### src/rtl/sd_mux2_pkg.sv
// Shared definitions for the sd_enmux2 / sd_join2 narrow link.
// Both ends use the same bit-ordering helpers so they stay bit-consistent.
package sd_mux2_pkg;

    localparam int unsigned MaxWidth = 64;
    localparam int unsigned MaxHalf  = MaxWidth / 2;

    typedef enum logic {
        s_first  = 1'b0,
        s_second = 1'b1
    } phase_t;

    // Full token from two halves: first half on odd bits, second on even bits.
    // Halves are zero-extended to MaxHalf; only the low 'half' bits are used.
    function automatic logic [MaxWidth-1:0] interleave2(input logic [MaxHalf-1:0] f,
                                                        input logic [MaxHalf-1:0] s,
                                                        input int unsigned half);
        logic [MaxWidth-1:0] r;
        r = '0;
        for (int unsigned i = 0; i < MaxHalf; i++) begin
            if (i < half) begin
                r[2*i+1] = f[i];
                r[2*i]   = s[i];
            end
        end
        return r;
    endfunction

    // Inverse of interleave2: odd bits to the first half, even bits to the second.
    function automatic void deinterleave2(input  logic [MaxWidth-1:0] d,
                                          input  int unsigned         half,
                                          output logic [MaxHalf-1:0]  f,
                                          output logic [MaxHalf-1:0]  s);
        f = '0;
        s = '0;
        for (int unsigned i = 0; i < MaxHalf; i++) begin
            if (i < half) begin
                f[i] = d[2*i+1];
                s[i] = d[2*i];
            end
        end
    endfunction

endpackage

### src/rtl/sd_join2.sv
// Srdy/drdy 2:1 de-multiplexer: pairs two half-width tokens into one full-width token.
// c_drdy depends on registered state only, breaking the loop with the upstream enmux.
module sd_join2
    import sd_mux2_pkg::*;
#(
    parameter int unsigned width    = 8,
    parameter int unsigned adj_bits = 1
) (
    input  logic               clk,
    input  logic               reset,
    input  logic               c_srdy,
    output logic               c_drdy,
    input  logic [width/2-1:0] c_data,
    output logic               p_srdy,
    input  logic               p_drdy,
    output logic [width-1:0]   p_data,
    output logic               partial
);

    localparam int unsigned Half = width / 2;

    phase_t             phase, phase_d;
    logic               p_srdy_d;
    logic [Half-1:0]    hold_r, hold_d;
    logic [width-1:0]   p_data_d;

    always_comb begin
        phase_d  = phase;
        p_srdy_d = p_srdy;
        hold_d   = hold_r;
        p_data_d = p_data;
        c_drdy   = (phase == s_first) | ~p_srdy;

        if (p_srdy && p_drdy) begin
            p_srdy_d = 1'b0;
        end

        case (phase)
            s_first: begin
                // First half may land while the output register still drains.
                if (c_srdy) begin
                    hold_d  = c_data;
                    phase_d = s_second;
                end
            end
            s_second: begin
                if (c_srdy && c_drdy) begin
                    if (adj_bits == 0) begin
                        p_data_d = {hold_r, c_data};
                    end else begin
                        p_data_d = width'(interleave2(MaxHalf'(hold_r), MaxHalf'(c_data), Half));
                    end
                    p_srdy_d = 1'b1;
                    phase_d  = s_first;
                end
            end
            default: phase_d = s_first;
        endcase
    end

    always_ff @(posedge clk) begin
        if (reset) begin
            phase  <= s_first;
            p_srdy <= 1'b0;
        end else begin
            phase  <= phase_d;
            p_srdy <= p_srdy_d;
        end
    end

    always_ff @(posedge clk) begin
        hold_r <= hold_d;
        p_data <= p_data_d;
    end

    assign partial = (phase == s_second);

endmodule

### config.mk
export PLATFORM = ihp-sg13g2
export DESIGN_NAME = sd_join2
export DESIGN_NICKNAME = d
export VERILOG_FILES = /design/src/rtl/sd_mux2_pkg.sv /design/src/rtl/sd_join2.sv
export SDC_FILE = /design/constraint.sdc
export NUM_CORES = 1
export LEC_CHECK = 0
export ABC_AREA = 1
export BUFFER_PORTS_ARGS = -buffer_cell sg13g2_buf_2
export CAP_MARGIN = 20
export CORE_AREA = 18 18 81 84
export DETAILED_ROUTE_END_ITERATION = 8
export DIE_AREA = 0 0 99 102
export MAX_ROUTING_LAYER = Metal4
export PLACE_DENSITY = 0.56
export SLEW_MARGIN = 30
export SYNTH_ARGS = -nofsm -noshare
export SYNTH_HDL_FRONTEND = slang
export SYNTH_SLANG_ARGS = --single-unit
### constraint.sdc
create_clock -name clk -period 0.8 [get_ports clk]
set_clock_uncertainty 0.05 [all_clocks]
set_input_delay 0.16 -clock clk [delete_from_list [all_inputs] [get_ports clk]]
set_output_delay 0.16 -clock clk [all_outputs]
set_load 0.02 [all_outputs]
==> results of run 1 <==
layout make-up:
type	instances	area, um2	area share, %
Clock buffer	3	27.22	1.689
Inverter	6	45.36	2.815
Multi-Input combinational cell	39	382.8	23.76
Sequential cell	14	689.5	42.79
Tie cell	14	101.6	6.306
Timing Repair Buffer	31	364.7	22.64
synthesized netlist by cell type (all sizes together):
library cell  count
nand2b            2
nor2b             1
nand3             1
o21ai             5
buf               3
nand2            21
dfrbpq           14
inv               6
a21oi             1
tiehi             1
nand4             8
power groups by stage:
stage / sequential [mW] / clock, mW / combinational [mW]
after global routing: 1.15 / 0.241 / 0.358
after global placement: 1.16 / 0 / 0.279
after detailed placement: 1.16 / 0 / 0.281
after floorplan: 1.20 / 0 / 0.0981
final: 1.15 / 0.208 / 0.323
after CTS: 1.14 / 0.218 / 0.300
through the flow:
step | area, um2 | util, % | instances
detailed placement | 1435 | 35.79 | 98
global placement | 1435 | 35.79 | 98
CTS | 1533 | 38.24 | 103
finish | 1611 | 40.18 | 107
floorplan | 1216 | - | 76
global route | 1611 | 40.18 | 107
logic make-up after synthesis:
family | Yosys count | synth area share [%]
simple gates | 33 | 25.08
flops | 14 | 61.17
buf+inv | 9 | 8.252
compound gates | 6 | 4.854
other cells | 1 | 0.6472
path summary, 6_finish.rpt:
kind	from	end	slack, ns	cells past startpoint
hold / removal	reset	p_srdy$_SDFF_PP0_	0.05	2
setup / recovery	p_srdy$_SDFF_PP0_	p_data[1]$_DFFE_PP_	-0.03	6
setup reg to reg	p_srdy$_SDFF_PP0_	p_data[1]$_DFFE_PP_	-0.03	6
hold reg to reg	p_data[0]$_DFFE_PP_	p_data[0]$_DFFE_PP_	0.25	2
layer usage:
metal,wire [um],up-vias
Metal1,-,290
Metal2,1180,203
Metal3,881,6
Metal4,13,0
Metal5,0,-
state kept, by name, indices dropped and copies added (netlist names):
register	count
hold_r	4
p_srdy	1
partial	1
p_data	8
worst max-delay path: cells and delay by family (launching register included):
family	cells	cell delay [ns]
buffers and inverters	3	0.24
DFF	1	0.22
and+or+nand+nor	3	0.21
what timing repair did:
action,CTS,global route
setup buffers,2,4
hold endpoints to repair,0,0
gates resized for setup,11,10
pin swaps,3,3
hold buffers,0,0
setup endpoints to repair,8,15
==> impl_metrics.env, run 1 <==
export IMPL_outcome="finished with violations"
export IMPL_failed_checks="setup timing"
export IMPL_die_y_um=102
export IMPL_fin_nets=117
export IMPL_rsz0062_at_grt="yes"
export IMPL_syn_cell_area_um2=1121
export IMPL_total_power_mw=1.676
export IMPL_avgSynthCellArea_um2=17.80
export IMPL_avgViaCountPerCell=4.664
export IMPL_syn_inst=63
export IMPL_startpoint_type="flip-flop"
export IMPL_pre_cts_slack_ns=0.01466
export IMPL_critPathRequiredTime_ns=0.81
export IMPL_taps=0
export IMPL_final_max_slew_viol_count=0
export IMPL_clkSinkCount=14
export IMPL_fin_tns_setup_ns=-0.1362
export IMPL_post_route_drc_count=0
export IMPL_synth_top_area_share_pct=61.17
export IMPL_criticalPathCategory="reg -> reg"
export IMPL_drt_iter0_drc=22
export IMPL_place_hpwl_mm=1.604
export IMPL_cts_htree_levels=1
export IMPL_fmax_mhz=1198
export IMPL_fp_dieW_um=99
export IMPL_use_metal4_pct=0
export IMPL_grt_pass1_vias=538
export IMPL_intPower_mw=1.327
export IMPL_busiest_layer="Metal2"
export IMPL_clock_path_buffers=2
export IMPL_slowest_delay_ns=0.22
export IMPL_syn_to_final_growth_pct=43.69
export IMPL_crit_slowest_cell="dfrbpq_2"
export IMPL_floorplan_initialDensity_pct=27.96
export IMPL_wl_mm=2.076
export IMPL_critPathCaptureType="flip-flop"
export IMPL_powerDensity_nw_per_um2=1040
export IMPL_arrival_ns=0.84
export IMPL_layout_common_cells="buf_2 (22), tiehi (14), nand2_2 (13), dfrbpq_1 (12)"
export IMPL_slew_headroom_pct=94.56
export IMPL_core_um2=4010
export IMPL_drive_above_1_share_pct=42.99
export IMPL_fin_crit_sh_pct=104.3
export IMPL_vias=499
export IMPL_num_antenna_cells=0
export IMPL_grtUsagemetal2_pct=6.770
export IMPL_gp_congestion=0.5950
export IMPL_die_area_um2=10100
export IMPL_ir_worst_vdd_uv=8162
export IMPL_grt_overflow_total=0
export IMPL_crit_fanout=5
export IMPL_switching_share_pct=20.83
export IMPL_p_leak_nw=155.6
export IMPL_p_comb_share_pct=19.3
export IMPL_avgRoutedWirePerCell_um=19.40
export IMPL_clk_pin_slew_worst_paths_ns=0.08
export IMPL_boundaryPins=19
export IMPL_cts_root_buf="buf_2"
export IMPL_power_switching_uw=349.2
export IMPL_track_usage_pct=4.032
export IMPL_dr_pass1_iters=4
export IMPL_hold_viol_final=0
export IMPL_metal3_usage_pct=5.054
export IMPL_ys_warn_count=1
export IMPL_grt_pass1_wl_mm=3.182
export IMPL_grt_max_degree=9
export IMPL_period_needed_ns=0.8345
export IMPL_rows=17
export IMPL_cpMostUsedCell="nand2_2"
export IMPL_ys_ff_latch=14
export IMPL_path_cells="buf_8, inv_8, nand3_1, buf_4, nand2_2, nand2_2"
export IMPL_fill_cells=274
export IMPL_synth_distinct_cells=15
export IMPL_seq_area_frac_synth_pct=61.17
export IMPL_synth_top_area_cell="dfrbpq_1"
export IMPL_cts_buffers=3
export IMPL_netlist_top_cells_area="dfrbpq_1 (61%), nand2_1 (14%), nand4_1 (7.8%)"
export IMPL_cts_tree="built"
export IMPL_cap_violations=0
export IMPL_portBuffers=18
export IMPL_clock_latency_ns=0.17
export IMPL_clockPowerShare_pct=12.4
export IMPL_tightest_slew_ns=0.1364
export IMPL_power_frac_seq_pct=68.4
export IMPL_setup_slack_ns=-0.03451
export IMPL_setup_viol_count_final=9
export IMPL_layout_commonest_cell="buf_2"
export IMPL_fanout_violations=0
export IMPL_holdWs_ns=0.05026
export IMPL_ant_nets=0
export IMPL_hp_class="in -> reg"
export IMPL_antenna_found_initial=0
Note: power is estimated with default switching activity, not from simulation.
==> inputs of run 2 (changes only) <==
Settings changed: PLACE_DENSITY 0.56 to 0.54.
Clock period 0.8 ns to 1.05 ns, I/O delays scaled along.
==> run 2 against run 1 <==
Against the previous run:
- via count shrank 1.2%
- non-clock buffer count fell by 8
- worst setup slack better by 0.18 ns
- flip-flop and latch count stayed put
- critical path depth fell by 4
- largest cell class unchanged
- the flow now finishes without violations
- cell area fell by 13%
- critical path type is now reg -> out
- die area is the same
- sequential share of layout area increased by 6.4 points
==> impl_metrics.env, run 2 (synthesized netlist as in run 1, its figures left out) <==
export IMPL_cap_violations=0
export IMPL_largest_reg_flops=8
export IMPL_design_area_um2=1395
export IMPL_fin_crit_sh_pct=85.89
export IMPL_final_max_slew_viol_count=0
export IMPL_grt_max_degree=9
export IMPL_arrival_ns=0.64
export IMPL_slew_headroom_pct=93.05
export IMPL_placed_area_um2=1368
export IMPL_layout_common_cells="nand2_1 (21), buf_2 (21), dfrbpq_1 (14), tiehi (14), nand4_1 (8)"
export IMPL_dr_pass1_iters=2
export IMPL_critPathTopFamily="flip-flops"
export IMPL_ant_nets=0
export IMPL_switching_share_pct=19.98
export IMPL_die_y_um=102
export IMPL_rows=17
export IMPL_fin_tns_setup_ns=0
export IMPL_total_power_mw=1.214
export IMPL_portBuffers=18
export IMPL_reg_largest_list="p_data: 8 flops, hold_r: 4 flops"
export IMPL_outcome="finished, final reports clean"
export IMPL_tightest_slew_ns=0.1743
export IMPL_intPower_uw=971.0
export IMPL_p_leak_nw=165.9
export IMPL_power_switching_uw=242.5
export IMPL_holdWs_ns=0.09028
export IMPL_startpoint_type="flip-flop"
export IMPL_period_needed_ns=0.9018
export IMPL_setup_slack_ns=0.1482
export IMPL_ir_worst_vdd_uv=5875
export IMPL_taps=0
export IMPL_slowest_delay_ns=0.28
export IMPL_clk_pin_slew_worst_paths_ns=0.08
export IMPL_gp_congestion=0.5753
export IMPL_hold_viol_final=0
export IMPL_clockPowerShare_pct=13.2
export IMPL_avgRoutedWirePerCell_um=19.17
export IMPL_fanout_violations=0
export IMPL_wl_metal4_um=21
export IMPL_wl_mm=1.898
export IMPL_boundaryPins=19
export IMPL_pre_cts_slack_ns=0.1510
export IMPL_path_cells="nand2_1, buf_2"
export IMPL_critPathRequiredTime_ns=0.79
export IMPL_powerDensity_nw_per_um2=869.9
export IMPL_crit_fanout=8
export IMPL_ctsResizeCount=0
export IMPL_criticalPathCategory="reg -> out"
export IMPL_clkSinkCount=14
export IMPL_rsz0062_at_grt="no"
export IMPL_instances_no_fill=99
export IMPL_p_comb_share_pct=15.5
export IMPL_critPathCaptureType="output pin"
export IMPL_clock_latency_ns=0.17
export IMPL_grt_overflow_total=0
export IMPL_cts_setup_buffers=0
export IMPL_avgViaCountPerCell=4.980
export IMPL_antenna_found_initial=0
export IMPL_cts_root_buf="buf_2"
export IMPL_wl_metal2_mm=1.002
export IMPL_grt_pass1_wl_mm=2.937
export IMPL_wl_metal3_um=874
export IMPL_vias=493
export IMPL_track_usage_pct=3.902
export IMPL_post_route_drc_count=0
export IMPL_cts_hold_buffers=0
export IMPL_hp_class="in -> reg"
export IMPL_cts_tree="built"
export IMPL_die_area_um2=10100
export IMPL_drive_above_1_share_pct=23.23
export IMPL_cts_buffers=3
export IMPL_fp_dieW_um=99
export IMPL_num_antenna_cells=0
export IMPL_syn_to_final_growth_pct=24.43
export IMPL_clock_path_buffers=2
export IMPL_crit_slowest_cell="dfrbpq_1"
export IMPL_path_buf_inv=1
export IMPL_drt_iter0_drc=36
export IMPL_floorplan_initialDensity_pct=27.96
export IMPL_top_register="p_data"
export IMPL_fin_nets=109
export IMPL_core_um2=4010
export IMPL_cts_htree_levels=1
export IMPL_grt_pass1_vias=499
export IMPL_fin_util_pct=34.80
export IMPL_fmax_mhz=1109
export IMPL_setup_viol_count_final=0
export IMPL_power_frac_seq_pct=71.4
export IMPL_place_inst=96
[run 2: cell count changes in the layout (fill, tap and decap cells not counted)]
cell / previous run / this run
dfrbpq_1: 12 / 14
dfrbpq_2: 2 / 0
nand2_1: 8 / 21
buf_4: 1 / 0
buf_8: 6 / 0
buf_2: 22 / 21
nand2_2: 13 / 0
[run 2: metal layers]
layer / GRT usage (%) / up-vias / share of wire [%]
Metal1: - / 275 / -
Metal2: 6.817 / 216 / 53
Metal3: 4.682 / 2 / 46
Metal4: 0 / 0 / 1.1
Metal5: - / - / 0
[run 2: power by group through the flow]
stage | clock, mW | sequential [mW] | combinational, mW
2_1_floorplan | 0 | 0.917 | 0.0747
3_3_place_gp | 0 | 0.880 | 0.192
3_5_place_dp | 0 | 0.882 | 0.192
4_1_cts | 0.174 | 0.867 | 0.193
5_1_grt | 0.192 | 0.872 | 0.208
6_report | 0.160 | 0.866 | 0.188
[run 2: final cells by class]
type                            instances  area, um2
Sequential cell                        14      685.8
Inverter                                6      45.36
Tie cell                               14      101.6
Timing Repair Buffer                   23      199.6
Clock buffer                            3      27.22
Fill cell                             275       2615
Multi-Input combinational cell         39      335.7
[run 2: worst paths after layout]
kind	to	depth (start not counted)	from	slack, ns
worst max register to register	p_data[1]$_DFFE_PP_	4	partial$_SDFF_PP0_	0.24
worst min-delay path	p_srdy$_SDFF_PP0_	2	reset	0.09
worst min register to register	p_data[2]$_DFFE_PP_	2	p_data[2]$_DFFE_PP_	0.25
worst max-delay path	c_drdy	2	partial$_SDFF_PP0_	0.15
